===== src/rtl/oled_text_render.sv =====
// oled_text_render: draws the voltmeter text line "D.DDD V" into the
// 512x8 OLED display RAM. After reset it clears the whole frame, then it
// redraws the 56-byte text line each time a redraw is requested.
module oled_text_render #(
  parameter logic [1:0] TEXT_PAGE = 2'd1,
  parameter logic [6:0] TEXT_COL  = 7'd36
) (
  input  logic        clk_in,
  input  logic        rst_n_in,
  input  logic [15:0] bcd_in,
  input  logic        update,
  output logic [6:0]  font_addr,
  input  logic [7:0]  font_data,
  output logic        wr_en,
  output logic [8:0]  wr_addr,
  output logic [7:0]  wr_data,
  output logic        busy,
  output logic        done
);

  typedef enum logic [1:0] {CLEAR, IDLE, RENDER} state_t;

  localparam logic [9:0] CLEAR_END = 10'd512;  // all 512 bytes written
  localparam logic [5:0] RND_LAST  = 6'd56;    // issue slots 0..55
  localparam logic [5:0] RND_END   = 6'd57;    // cycle after the last write

  // BCD nibbles above 9 have no digit glyph and show as a blank
  function automatic logic [3:0] digit_glyph(input logic [3:0] d);
    return (d > 4'd9) ? 4'd11 : d;
  endfunction

  // Font ROM address for byte idx of the line: {glyph, column within glyph}
  function automatic logic [6:0] line_font_addr(input logic [15:0] bcd,
                                                input logic [5:0]  idx);
    logic [3:0] g;
    case (idx[5:3])
      3'd0:    g = digit_glyph(bcd[15:12]);
      3'd1:    g = 4'd10;                     // '.'
      3'd2:    g = digit_glyph(bcd[11:8]);
      3'd3:    g = digit_glyph(bcd[7:4]);
      3'd4:    g = digit_glyph(bcd[3:0]);
      3'd5:    g = 4'd11;                     // blank
      default: g = 4'd12;                     // 'V'
    endcase
    return {g, idx[2:0]};
  endfunction

  state_t      state_q, state_d;
  logic        start, finish;
  logic [9:0]  clr_cnt_q;
  logic [5:0]  rnd_cnt_q;
  logic        pending_q;
  logic [15:0] bcd_q;
  logic        s1_valid_q;
  logic [5:0]  s1_idx_q;
  logic        font_sel_q;
  logic [7:0]  data_q;
  logic        wr_en_q;
  logic [8:0]  wr_addr_q;
  logic [6:0]  font_addr_q;
  logic        busy_q;
  logic        done_q;
  logic        issue;
  logic        clear_wr;

  assign issue    = (state_q == RENDER) && (rnd_cnt_q < RND_LAST);
  assign clear_wr = (state_q == CLEAR) && (clr_cnt_q != CLEAR_END);

  // State register
  always_ff @(posedge clk_in) begin
    // NOTE: state and datapath registers use non-blocking assignments so every
    // flop samples the values from before this edge, independent of block order.
    if (!rst_n_in) state_q <= CLEAR;
    else           state_q <= state_d;
  end

  // Next-state logic: start latches a new frame, finish ends the current one
  always_comb begin
    // NOTE: every combinational output gets a default first so no path leaves
    // it unassigned, which would otherwise infer a latch.
    state_d = state_q;
    start   = 1'b0;
    finish  = 1'b0;
    unique case (state_q)
      CLEAR: begin
        if (clr_cnt_q == CLEAR_END) begin
          if (pending_q || update) begin
            start   = 1'b1;
            state_d = RENDER;
          end else begin
            state_d = IDLE;
          end
        end
      end
      IDLE: begin
        if (update) begin
          start   = 1'b1;
          state_d = RENDER;
        end
      end
      RENDER: begin
        if (rnd_cnt_q == RND_END) begin
          finish = 1'b1;
          if (pending_q || update) start   = 1'b1;
          else                     state_d = IDLE;
        end
      end
      default: state_d = CLEAR;
    endcase
  end

  // Datapath: clear counter, request latch, font fetch stage and RAM write stage
  always_ff @(posedge clk_in) begin
    if (!rst_n_in) begin
      clr_cnt_q   <= '0;
      rnd_cnt_q   <= '0;
      pending_q   <= 1'b0;
      bcd_q       <= '0;
      s1_valid_q  <= 1'b0;
      s1_idx_q    <= '0;
      font_sel_q  <= 1'b0;
      data_q      <= '0;
      wr_en_q     <= 1'b0;
      wr_addr_q   <= '0;
      font_addr_q <= '0;
      busy_q      <= 1'b1;
      done_q      <= 1'b0;
    end else begin
      busy_q <= (state_d != IDLE);
      done_q <= finish;

      // One-deep request memory: later requests while busy coalesce
      if (start)                            pending_q <= 1'b0;
      else if (update && state_q != IDLE)   pending_q <= 1'b1;

      // The digits are frozen for the whole frame at the latch
      if (start) begin
        bcd_q     <= bcd_in;
        rnd_cnt_q <= '0;
      end else if (state_q == RENDER) begin
        rnd_cnt_q <= rnd_cnt_q + 6'd1;
      end

      // Stage 1: present the font address for byte rnd_cnt_q
      s1_valid_q <= issue;
      if (issue) begin
        font_addr_q <= line_font_addr(bcd_q, rnd_cnt_q);
        s1_idx_q    <= rnd_cnt_q;
      end

      // Stage 2: write the byte fetched in stage 1, or a clear byte
      font_sel_q <= s1_valid_q;
      if (clear_wr) begin
        wr_en_q   <= 1'b1;
        wr_addr_q <= clr_cnt_q[8:0];
        clr_cnt_q <= clr_cnt_q + 10'd1;
      end else begin
        wr_en_q <= s1_valid_q;
        if (s1_valid_q) wr_addr_q <= {TEXT_PAGE, TEXT_COL + {1'b0, s1_idx_q}};
      end

      // Remember the last written byte so wr_data holds once writes stop
      if (clear_wr)        data_q <= '0;
      else if (font_sel_q) data_q <= font_data;
    end
  end

  // The ROM answers one cycle after font_addr, exactly in the write cycle, so
  // render data passes straight through; otherwise the last byte is held.
  assign wr_data   = font_sel_q ? font_data : data_q;
  assign wr_en     = wr_en_q;
  assign wr_addr   = wr_addr_q;
  assign font_addr = font_addr_q;
  assign busy      = busy_q;
  assign done      = done_q;

endmodule


===== config.mk =====
export PLATFORM = ihp-sg13g2
export DESIGN_NAME = oled_text_render
export DESIGN_NICKNAME = d
export VERILOG_FILES = /design/src/rtl/oled_text_render.sv
export SDC_FILE = /design/constraint.sdc
export NUM_CORES = 1
export LEC_CHECK = 0
export ABC_CLOCK_PERIOD_IN_PS = 1170
export BUFFER_PORTS_ARGS = -buffer_cell sg13g2_buf_2
export CORE_ASPECT_RATIO = 1.75
export CORE_UTILIZATION = 51
export DETAILED_ROUTE_END_ITERATION = 10
export HOLD_SLACK_MARGIN = 0.06
export PLACE_DENSITY = 0.77
export SYNTH_ARGS = -nofsm -noshare
export SYNTH_HDL_FRONTEND = slang
export SYNTH_SLANG_ARGS = --single-unit

===== constraint.sdc =====
create_clock -name clk_in -period 1.17 [get_ports clk_in]
set_clock_uncertainty 0.1 [all_clocks]
set_input_delay 0.117 -clock clk_in [delete_from_list [all_inputs] [get_ports clk_in]]
set_output_delay 0.117 -clock clk_in [all_outputs]
set_load 0.01 [all_outputs]

; ---- Yosys cells after proc, flatten, opt, wreduce, memory -nomap -nowiden
; Cells that the tools add are included.
; W data, S select, Z words.
[classes]
eq_ne = 12
n_bitwise = 1
n_addsub = 3
n_lt_le_gt_ge = 5
mux = 21
reduce_logical = 10
[ops]
columns = cell, n
row1 = $pmux W4 S6, 1
row2 = $mux W9, 2
row3 = $gt A4 B4 Y1 const B, 4
row4 = $mux W4, 4
row5 = $add A10 B1 Y10 const B, 1
row6 = $eq A10 B10 Y1 const B, 1
row7 = $mux W2, 5
row8 = $ne A10 B10 Y1 const B, 1
row9 = $mux W8, 1
row10 = $add A6 B6 Y7 const A, 1
row11 = $add A6 B1 Y6 const B, 1
row12 = $eq A3 B2 Y1 const B, 2
row13 = $eq A3 B3 Y1 const B, 2
row14 = $eq A6 B6 Y1 const B, 1
row15 = $lt A6 B6 Y1 const B, 1
row16 = $mux W1, 6
row17 = $pmux W2 S3, 1
row18 = $ne A2 B1 Y1 const B, 2
row19 = $reduce_or A2 Y1, 2
row20 = $eq A3 B1 Y1 const B, 1
row21 = $logic_and A1 B1 Y1, 3
row22 = $logic_not A3 Y1, 1
row23 = $pmux W1 S3, 1
row24 = $eq A2 B1 Y1 const B, 1
row25 = 6 further kinds, 6
[word_totals]
reg_bits = 70
output_inout_bits = 27
wordCells = 66

; ---- Longest topological paths before layout
; Gate-level depths: netlist (run 1).
[logic_depth]
ltp_word = 5
depth_mapped = 8
depth_no_buf = 5

; ---- Worst setup path after synthesis (run 1)
; No wires, ideal clock.
[synth_timing]
path_kind = register to register
startpoint = reg clr_cnt_q[4]
endpoint = reg bcd_q[14]
arrival_ns = 0.991
required_ns = 0.946
path_buffers = 2
stages_incl_launch_ff = 8
setup_ns = 0.124
path_slack_ns = -0.045
cell_sequence = dfrbpq_1 nor4_1 and4_1 a221oi_1 buf_4 buf_8 nand2b_1 a21oi_2
[synth_between]
elab_chain_len = 3
[synth_lines]
columns = item, line_no
row1 = "start, declared", 50  ; logic [9:0] clr_cnt_q;
row2 = "start signal, assigned", 156  ; clr_cnt_q <= clr_cnt_q + 10'd1;
row3 = $eq A10 B10 Y1, 86  ; if (clr_cnt_q == CLEAR_END) begin
row4 = $mux W1, 86
row5 = $pmux W1 S3, 84  ; unique case (state_q)
row6 = "end signal, assigned", 138  ; bcd_q <= bcd_in;
row7 = "end, declared", 53  ; logic [15:0] bcd_q;
; Every way passes these cells.
; A chain may end at the register's enable or synchronous reset.

; ---- Worst setup path in the final report (run 1)
; Same ends and word-level chain as after synthesis.

==> results of run 1 <==
[sequential cells by signal, summed over array words and instances, names as in the netlist, 2 cells and up]
signal,flops
s1_idx_q,6
state_q,2
bcd_q,16
data_q,8
wr_addr,9
clr_cnt_q,10
rnd_cnt_q,6
font_addr,4
[stage by stage]
stage	setup slack (ps)	hold WS, ps
finish	-106	145
global route	-207	159
CTS	-103	90.6
detailed placement	-97.1	189
global placement	-73.2	178
floorplan	1.83	132
[per-layer routing]
metal | vias to the layer above | share of wire [%]
Metal5 | - | 0.038
Metal2 | 1385 | 64
Metal3 | 103 | 33
Metal1 | 1632 | -
Metal4 | 2 | 3.4
[worst reg2reg max path: stages (launching register included)]
cell	delay, ps
dfrbpq_2	180
nor4_2	170
and4_1	190
a221oi_1	120
buf_8	130
buf_2	90
nand2b_1	110
a21oi_2	80
[kinds of logic after synthesis]
logic type / Yosys count / share of synthesized area, %
simple gates: 153 / 21.3
compound gates: 74 / 11.9
flops: 67 / 54.2
buf+inv: 31 / 4.83
xor+xnor: 18 / 4.32
mux: 11 / 3.30
other cells: 1 / 0.120
[power by group through the flow]
stage | sequential [mW] | combinational, mW | clock, mW
after global placement | 3.15 | 0.130 | 0
after floorplan | 3.15 | 0.0615 | 0
after CTS | 3.13 | 0.196 | 2.93
final | 3.13 | 0.218 | 2.90
after global routing | 3.13 | 0.237 | 3.04
after detailed placement | 3.15 | 0.134 | 0
[path summary, 6_finish.rpt]
check,slack (ps),depth (start not counted),start,end
worst min register to register,200,2,bcd_q[12]$_SDFFE_PN0P_,bcd_q[12]$_SDFFE_PN0P_
worst max register to register,-110,7,clr_cnt_q[4]$_SDFFE_PN0P_,bcd_q[14]$_SDFFE_PN0P_
worst min-delay path,150,6,update,state_q[1]$_SDFF_PN0_
worst max-delay path,-110,7,clr_cnt_q[4]$_SDFFE_PN0P_,bcd_q[14]$_SDFFE_PN0P_
[cell usage in the layout (no fill, tap or decap), types with 9 or more instances in the layout]
master         instances
xor2_1                10
nor2_2                 9
buf_8                 12
nand2b_1              24
o21ai_1               22
nand2_1               28
a21oi_1               31
dfrbpq_1              56
inv_1                 22
a21oi_2                9
buf_2                 68
nor2_1                31
tiehi                 67
buf_16                18
buf_1                 48
nor2b_1               11
mux2_1                11
dfrbpq_2              11
dlygate4sd3_1         27
nand2_2               14
[cells in the mapped netlist]
cell | count | area, µm²
nand2_1 | 41 | 298
nor4_2 | 1 | 21.8
a22oi_1 | 5 | 54.2
nor2_2 | 1 | 10.9
and3_1 | 1 | 12.7
a21oi_1 | 39 | 354
a21o_1 | 3 | 38.1
nor2_1 | 39 | 283
nand2_2 | 1 | 10.9
nor3_1 | 6 | 54.4
nand4_1 | 3 | 32.7
dfrbpq_1 | 67 | 3280
and2_1 | 7 | 63.5
buf_2 | 2 | 18.1
or3_1 | 1 | 12.7
and4_2 | 1 | 16.3
nand3b_1 | 1 | 12.7
nand2b_1 | 24 | 218
buf_1 | 14 | 102
and4_1 | 1 | 14.5
xnor2_1 | 8 | 116
a221oi_1 | 4 | 58.1
nor2b_1 | 15 | 136
nand3_1 | 8 | 72.6
a21oi_2 | 1 | 14.5
nor4_1 | 2 | 21.8
inv_1 | 9 | 49.0
o21ai_1 | 22 | 200
mux2_1 | 11 | 200
buf_8 | 4 | 94.3
tiehi | 1 | 7.26
xor2_1 | 10 | 145
buf_4 | 2 | 29.0
[layout make-up]
type                            count  area [µm²]  share of cell area, %
Multi-Input combinational cell    256        2640                   29.1
Timing Repair Buffer              158        1790                   19.7
Inverter                            9        49.0                  0.539
Clock inverter                     13        70.8                  0.779
Sequential cell                    67        3300                   36.4
Tie cell                           67         486                   5.35
Clock buffer                       17         749                   8.25
[repair_timing]
action,CTS,global route
gates resized for setup,38,38
endpoints found under the hold margin,37,0
setup endpoints to repair,46,59
pin swaps,26,24
hold buffers,27,0
setup buffers,3,6
==> results.md, run 1 <==
* Slack of the critical path at -106 ps
* Max-fanout violation count at 1
* Clk buf depth at 2
* DRT iter0 DRCs at between 200 and 300
* Clk slew on worst S/H paths at ~30 ps
* Die width at about 120 µm
* Fin nets at approximately 600
* Switching share of power at approximately 15%
* Synth Area per Inst at approximately 17 µm²
* # Taps at 0
* Count of distinct cell types in the synthesized netlist at 33
* Synthesized instance count at roughly 360
* P_int at around 5.3 mW
* Metal4 Routed Length at 447 µm
* RSZ-0062 raised after global routing: yes
* Hold crit path type: input pin to flip-flop
* Critical Path Max Stage Delay at about 190 ps
* Crit-path slowest cell: and4_1
* Routed wire length at ~13 mm
* Max Fclk at 784 MHz
* Critical path class: flip-flop to flip-flop
* Seq pwr share at between 50% and 60%
* Post-DP HPWL at ~9.4 mm
* MaxCap Viol Count at 0
* Metal3 WL at 4.31 mm
* WP data required at ~1200 ps
* Endpoints failing hold at 0
* Final Total Pwr at between 6 and 7 mW
* Placer Congestion at about 0.48
* Core area at approximately 11000 µm²
* Fin crit period at approximately 1300 ps
* Fin crit share at 109%
* Dpl cells at 522
* Tightest Pin Transition at about 200 ps
* Antenna violation net count after detailed routing at 0
* Leakage power at about 230 nW
* TritonCTS clock tree: built
* Clock Power Share at 46.4%
* Number of global-route vias before repair at ~3.0k
* Status: complete, but fails checks
* Finished Core Util at just under 80%
* GR Util Metal2 at between 20 and 30%
* Violated checks: max-fanout violations, negative setup slack
* Psw at 0.934 mW
* TNS Setup at -2590 ps
* Remaining DRCs at 0
* Root Driver: buf_8
* Die Ht at approximately 180 µm
* Grt total ovfl at 0
* Diode count at 0
* Final-layout fill cell count at between 400 and 500
* Largest net degree at the start of global routing at 17
* Finished Cell Area at 9080 µm²
* Vias per cell at 5.32
* Initial Utilization at 52.7%
* # port buffers at between 50 and 60
* Via count at between 3k and 4k
* Fraction of Metal4 tracks used by global routing at 0%
* CP arrival at around 1400 ps
* Syn Std Cell Area at about 6000 µm²
* Initial antenna violation count at 0
* VDD IR max at roughly 7.4 mV
* Placement Rows at 37
* Post-synthesis sequential area ratio at 54.2%
* Delay-heaviest family, CP: simple AND/OR/NAND/NOR gates
* Area Growth Syn to Fin at 50.0%
* Clock latency on the worst-skew pair at 290 ps
* Detailed Routing Iterations Pass 1 at 4
* Max Transition Viols Final at 0
* # IOs at 54
* Finish-stage setup viols at 46
* TritonCTS Buffers at 17
* Die area at between 20000 and 25000 µm²
* GR peak layer: Metal2
* Wire length per cell at about 22 µm
* Cell chain of the critical path: nor4_2 -> and4_1 -> a221oi_1 -> buf_8 -> buf_2 -> nand2b_1 -> a21oi_2
* #FFs+latches synth at between 60 and 70
* Layout cell share with drive strength beyond 1 at 26.2%
* CTS sink count at 67
* Pwr Density at 688 nW/µm²
* WL Metal2 at ~8.3 mm
* H-Tree Depth at 4
* Grt Metal3 use at just under 10%
* CP bufs+invs at 2
* Worst rel slew slack at just over 90%
* Combinational share of power at around 3.5%
* Fin cells at slightly below 600
* Critical Path Source Type: flip-flop
* CP Max Fanout at 8
* Yosys warns at 1
* Placed cell area at 7380 µm²
* Nature of the critical path endpoint: flip-flop
* Total GRT Usage at ~9.0%
* First-pass GRT wire length at around 20 mm
No activity file was read; power rests on OpenSTA's default activity.
==> run 2: changes to the inputs <==
- RECOVER_POWER: not set -> 100
==> results.md, run 2 (synthesis gave the netlist of run 1 again) <==
* VDD IR max at 7.68 mV (was 7.36 mV)
* Die area at 21000 µm² (unchanged)
* Critical path class: flip-flop to flip-flop (unchanged)
* Max-fanout violation count at 1 (unchanged)
* Routed wire length at 13.0 mm (was 13.1 mm)
* Placer Congestion at 0.483 (unchanged)
* Remaining DRCs at 0 (unchanged)
* Area occupied by multi-input gates at 2630 µm² (was 2640 µm²)
* Grt total ovfl at 0 (unchanged)
* # Taps at 0 (unchanged)
* H-Tree Depth at 4 (unchanged)
* Max Transition Viols Final at 0 (unchanged)
* Final Total Pwr at 6.24 mW (was 6.25 mW)
* Via count at 3114 (was 3122)
* Fin nets at 603 (unchanged)
* MaxCap Viol Count at 0 (unchanged)
* Top reg by flops: bcd_q (unchanged)
* Root Driver: buf_8 (unchanged)
* End of the worst hold path: state_q[1]$_SDFF_PN0_ (unchanged)
* Max Fclk at 782 MHz (was 784 MHz)
* Area Growth Syn to Fin at 49.1% (was 50.0%)
* Core area at 11500 µm² (unchanged)
* Wire length per cell at 22.2 µm (was 22.3 µm)
* Leakage power at 232 nW (was 234 nW)
* R2R Path Start: clr_cnt_q[4]$_SDFFE_PN0P_ (unchanged)
* Seq pwr share at 50.2% (was 50.1%)
* Antenna violation net count after detailed routing at 0 (unchanged)
* Clk buf depth at 2 (unchanged)
* Combinational share of power at 3.5% (about the same)
* Endpoints failing hold at 0 (unchanged)
* Initial antenna violation count at 0 (unchanged)
* Vias per cell at 5.30 (was 5.32)
* FF/Latch Area at 3300 µm² (about the same)
* Commonest non-fill, non-tap cells in the layout: 75 x buf_1, 67 x tiehi, 57 x dfrbpq_1 (was 68 x buf_2, 67 x tiehi, 56 x dfrbpq_1)
* Detailed Routing Iterations Pass 1 at 4 (unchanged)
* CTS sink count at 67 (unchanged)
* Layout cell share with drive strength beyond 1 at 21.1% (was 26.2%)
* Slack of the critical path at -109 ps (was -106 ps)
* Final-layout fill cell count at 448 (was 428)
* Violated checks: max-fanout violations, negative setup slack (unchanged)
* Largest net degree at the start of global routing at 17 (unchanged)
* Psw at 0.928 mW (was 0.934 mW)
* Hold Crit Depth at 6 (unchanged)
* Clk slew on worst S/H paths at 30 ps (about the same)
* Die Ht at 179 µm (unchanged)
* Die width at 117 µm (unchanged)
* Finish-stage setup viols at 46 (unchanged)
* R2r worst-path depth at 7 (unchanged)
* Setup slack, reg-to-reg at -110 ps (about the same)
* Switching share of power at 14.9% (about the same)
* Critical Path Source Type: flip-flop (unchanged)
* TritonCTS clock tree: built (unchanged)
* Most common cell after layout, fill and taps aside: buf_1 (was buf_2)
* Number of global-route vias before repair at 3015 (unchanged)
* Nature of the critical path endpoint: flip-flop (unchanged)
* Worst rel slew slack at 92.2% (about the same)
* Total GRT Usage at 8.97% (unchanged)
* Clock latency on the worst-skew pair at 290 ps (about the same)
* Place WS at -97.1 ps (unchanged)
* RSZ-0062 raised after global routing: yes (unchanged)
* P_int at 5.31 mW (about the same)
* Diode count at 0 (unchanged)
* Number of flip-flops in the largest register at 16 (unchanged)
* Dpl cells at 522 (unchanged)
* CP Max Fanout at 8 (unchanged)
* # port buffers at 53 (unchanged)
* Min Hold Slack at 148 ps (was 145 ps)
* TritonCTS Buffers at 17 (unchanged)
* Finished Core Util at 78.6% (was 79.1%)
* Pwr Density at 691 nW/µm² (was 688 nW/µm²)
* Fin crit period at 1280 ps (about the same)
* Fin crit share at 109% (about the same)
* First-pass GRT wire length at 20.3 mm (unchanged)
* Clock Power Share at 46.4% (about the same)
* Initial Utilization at 52.7% (unchanged)
* Status: complete, but fails checks (unchanged)
* Tightest Pin Transition at 195 ps (about the same)
* CP arrival at 1350 ps (about the same)
* Post-DP HPWL at 9.39 mm (unchanged)
* # IOs at 54 (unchanged)
* Placement Rows at 37 (unchanged)
* Crit Reg-Reg Endpoint: bcd_q[14]$_SDFFE_PN0P_ (unchanged)
* WP data required at 1240 ps (about the same)
* Worst hold path startpoint: update (unchanged)
* Hold crit path type: input pin to flip-flop (unchanged)
* DRT iter0 DRCs at 294 (was 278)
* Fin cells at 587 (unchanged)
==> run 2: cell count changes in the layout (fill, tap and decap cells not counted) <==
cell | previous run | this run
buf_2 | 68 | 41
dfrbpq_1 | 56 | 57
and2_1 | 5 | 6
buf_1 | 48 | 75
and4_2 | 1 | 0
and4_1 | 1 | 2
and2_2 | 2 | 1
dfrbpq_2 | 11 | 10
==> run 2: power by group through the flow <==
stage | Sequential [mW] | Clock (mW) | Combinational, mW
after floorplan | 3.15 | 0 | 0.0615
after global routing | 3.13 | 3.04 | 0.236
after detailed placement | 3.15 | 0 | 0.134
final | 3.13 | 2.89 | 0.216
after global placement | 3.15 | 0 | 0.130
after CTS | 3.13 | 2.93 | 0.196
==> run 2: repair_timing <==
item                                   in CTS  in global routing
resized for setup                          38                 38
hold buffers                               27                  0
pin swaps                                  26                 24
setup buffers                               3                  6
gates cloned                                0                  0
endpoints found under the hold margin      37                  0
setup endpoints to repair                  46                 59
==> run 2: routing by layer <==
layer	wire, µm	GRT usage (%)
Metal2	8200	28.6
Metal3	4320	9.92
Metal4	506	0
Metal5	0	0
==> run 2: layout make-up <==
cell class | count | share of cell area (%)
Clock buffer | 17 | 8.30
Clock inverter | 13 | 0.784
Inverter | 9 | 0.543
Multi-Input combinational cell | 256 | 29.2
Sequential cell | 67 | 36.6
Tie cell | 67 | 5.39
Timing Repair Buffer | 158 | 19.2
==> run 2: how the worst max path moves through the flow <==
stage	end	slack, ps	cells past startpoint	startpoint
4_1_cts	bcd_q[3]$_SDFFE_PN0P_	-100	7	clr_cnt_q[7]$_SDFFE_PN0P_
2_1_floorplan	bcd_q[14]$_SDFFE_PN0P_	2	7	clr_cnt_q[1]$_SDFFE_PN0P_
6_report	bcd_q[14]$_SDFFE_PN0P_	-110	7	clr_cnt_q[4]$_SDFFE_PN0P_
5_1_grt	bcd_q[14]$_SDFFE_PN0P_	-210	7	clr_cnt_q[4]$_SDFFE_PN0P_
3_3_place_gp	bcd_q[4]$_SDFFE_PN0P_	-70	7	clr_cnt_q[4]$_SDFFE_PN0P_
3_5_place_dp	bcd_q[3]$_SDFFE_PN0P_	-100	7	clr_cnt_q[4]$_SDFFE_PN0P_
==> run 2: worst max-delay path, stage by stage (launching register included) <==
cell	delay, ps
dfrbpq_2	180
nor4_2	170
and4_1	190
a221oi_1	120
buf_8	130
buf_2	90
nand2b_1	110
a21oi_2	80
==> run 2: per-stage QoR <==
stage	TNS (ps)	cell area, µm²
global route	-8160	9030
CTS	-2360	8870
finish	-2720	9030
floorplan	0	6560
detailed placement	-1880	7380
global placement	-1280	7380
==> run 3: changes to the inputs <==
- ABC_CLOCK_PERIOD_IN_PS: 1170 -> 1210
- CORE_UTILIZATION: 51 -> 57
- PLACE_DENSITY: 0.77 -> 0.82
- clock period: 1.17 -> 1.21 ns (I/O delays scaled with it)
==> results.md, run 3 (synthesis gave the netlist of run 1 again) <==
* Status: complete, but fails checks (unchanged)
* Violated checks: max-fanout violations, negative setup slack (unchanged)
* First-pass GRT wire length at 19.8 mm (was 20.3 mm)
* Area Growth Syn to Fin at 40.1% (was 49.1%)
* Die area at 19300 µm² (was 21000 µm²)
* Top reg by flops: bcd_q (unchanged)
* Psw at 0.756 mW (was 0.928 mW)
* Placed cell area at 7250 µm² (was 7380 µm²)
* CP arrival at 1480 ps (was 1350 ps)
* Tightest Pin Transition at 207 ps (was 195 ps)
* Fin cells at 577 (was 587)
* TritonCTS clock tree: built (unchanged)
* Number of global-route vias before repair at 2942 (was 3015)
* Finished Core Util at 82.9% (was 78.6%)
* Finish-stage setup viols at 46 (unchanged)
* Critical path class: flip-flop to flip-flop (unchanged)
* H-Tree Depth at 4 (unchanged)
* Critical Path Source Type: flip-flop (unchanged)
* # port buffers at 53 (unchanged)
* Via count at 3145 (was 3114)
* Fin nets at 593 (was 603)
* # IOs at 54 (unchanged)
* Diode count at 0 (unchanged)
* Die width at 113 µm (was 117 µm)
* Placer Congestion at 0.494 (was 0.483)
* Wire length per cell at 23.9 µm (was 22.2 µm)
* DRT iter0 DRCs at 263 (was 294)
* Clk buf depth at 2 (unchanged)
* Max Fclk at 723 MHz (was 782 MHz)
* Clock Power Share at 34.2% (was 46.4%)
* Leakage power at 174 nW (was 232 nW)
* Max-fanout violation count at 1 (unchanged)
* CP Max Fanout at 6 (was 8)
* Fin crit period at 1380 ps (was 1280 ps)
* Pwr Density at 578 nW/µm² (was 691 nW/µm²)
* Die Ht at 171 µm (was 179 µm)
* Total GRT Usage at 9.52% (was 8.97%)
* Nature of the critical path endpoint: flip-flop (unchanged)
* Grt total ovfl at 0 (unchanged)
* WP data required at 1300 ps (was 1240 ps)
* TritonCTS Buffers at 17 (unchanged)
* Initial Utilization at 59.2% (was 52.7%)
* VDD IR max at 3.51 mV (was 7.68 mV)
* Largest net degree at the start of global routing at 17 (unchanged)
* Core area at 10200 µm² (was 11500 µm²)
* Post-DP HPWL at 8.88 mm (was 9.39 mm)
* Antenna violation net count after detailed routing at 0 (unchanged)
* Seq pwr share at 61.6% (was 50.2%)
* Combinational share of power at 4.2% (was 3.5%)
* RSZ-0062 raised after global routing: yes (unchanged)
* Slack of the critical path at -172 ps (was -109 ps)
* Routed wire length at 13.8 mm (was 13.0 mm)
* # Taps at 0 (unchanged)
* Max Transition Viols Final at 0 (unchanged)
* Endpoints failing hold at 0 (unchanged)
* MaxCap Viol Count at 0 (unchanged)
* Number of flip-flops in the largest register at 16 (unchanged)
* Layout cell share with drive strength beyond 1 at 19.4% (was 21.1%)
* Remaining DRCs at 0 (unchanged)
* TNS Setup at -4340 ps (was -2720 ps)
* Commonest non-fill, non-tap cells in the layout: 67 x tiehi, 67 x buf_1, 61 x dfrbpq_1 (was 75 x buf_1, 67 x tiehi, 57 x dfrbpq_1)
* Placement Rows at 35 (was 37)
* Hold crit path type: flip-flop to flip-flop (was input pin to flip-flop)
* Dpl cells at 508 (was 522)
* Switching share of power at 15.4% (was 14.9%)
* Root Driver: buf_4 (was buf_8)
* Clock latency on the worst-skew pair at 330 ps (was 290 ps)
* Detailed Routing Iterations Pass 1 at 4 (unchanged)
* Vias per cell at 5.45 (was 5.30)
* CTS sink count at 67 (unchanged)
* Finished Cell Area at 8480 µm² (was 9030 µm²)
* P_int at 4.15 mW (was 5.31 mW)
* Fin crit share at 114% (was 109%)
* Worst rel slew slack at 91.7% (was 92.2%)
* Initial antenna violation count at 0 (unchanged)
* Clk slew on worst S/H paths at 30 ps (about the same)
* Min Hold Slack at 207 ps (was 148 ps)
[run 3: timing repair]
action	CTS	global route
pin swaps	20	21
resized for setup	16	44
hold endpoints to repair	38	0
setup endpoints to repair	40	56
setup buffers	3	10
hold buffers	27	0
[run 3: per-layer routing]
| layer | part of all wire, % | routed length [µm] | track usage (%) |
|---|---|---|---|
| Metal2 | 62 | 8550 | 29.0 |
| Metal3 | 31 | 4330 | 11.1 |
| Metal4 | 6.5 | 888 | 0.148 |
| Metal5 | 0 | 0 | 0 |
[run 3: path summary, 6_finish.rpt]
path              slack [ps]                       to  cells after the start                      start
setup / recovery        -170  wr_addr[3]$_SDFFE_PN0P_                      8  clr_cnt_q[4]$_SDFFE_PN0P_
hold / removal           210   bcd_q[12]$_SDFFE_PN0P_                      2     bcd_q[12]$_SDFFE_PN0P_
setup reg to reg        -170  wr_addr[3]$_SDFFE_PN0P_                      8  clr_cnt_q[4]$_SDFFE_PN0P_
hold reg to reg          210   bcd_q[12]$_SDFFE_PN0P_                      2     bcd_q[12]$_SDFFE_PN0P_
[run 3: critical path: stages, from the launching register on]
cell and delay [ps]:
dfrbpq_1 190, nor4_2 190, buf_1 120, nand4_1 190, nand2_2 100, buf_8 100, buf_1 70, a22oi_1 70
nor2_1 110
[run 3: final cells by class]
class	count	area, µm²
fill	384	1740
clock inverter	13	70.8
tie	67	486
sequential	67	3290
clock buffer	17	392
timing repair buffer	148	1570
multi-input combinational	256	2610
inverter	9	49.0
[run 3: power by group through the flow]
stage / Combinational [mW] / Sequential (mW) / Clock [mW]
2_1_floorplan: 0.0587 / 3.05 / 0
3_3_place_gp: 0.117 / 3.04 / 0
3_5_place_dp: 0.119 / 3.05 / 0
4_1_cts: 0.179 / 3.02 / 1.68
5_1_grt: 0.225 / 3.02 / 1.79
6_report: 0.206 / 3.02 / 1.68
[run 3: metrics by stage]
stage	power, mW	setup slack (ps)
CTS	4.88	-88.4
finish	4.90	-172
floorplan	3.11	1.93
detailed placement	3.17	-106
global route	5.04	-232
global placement	3.16	-37.8
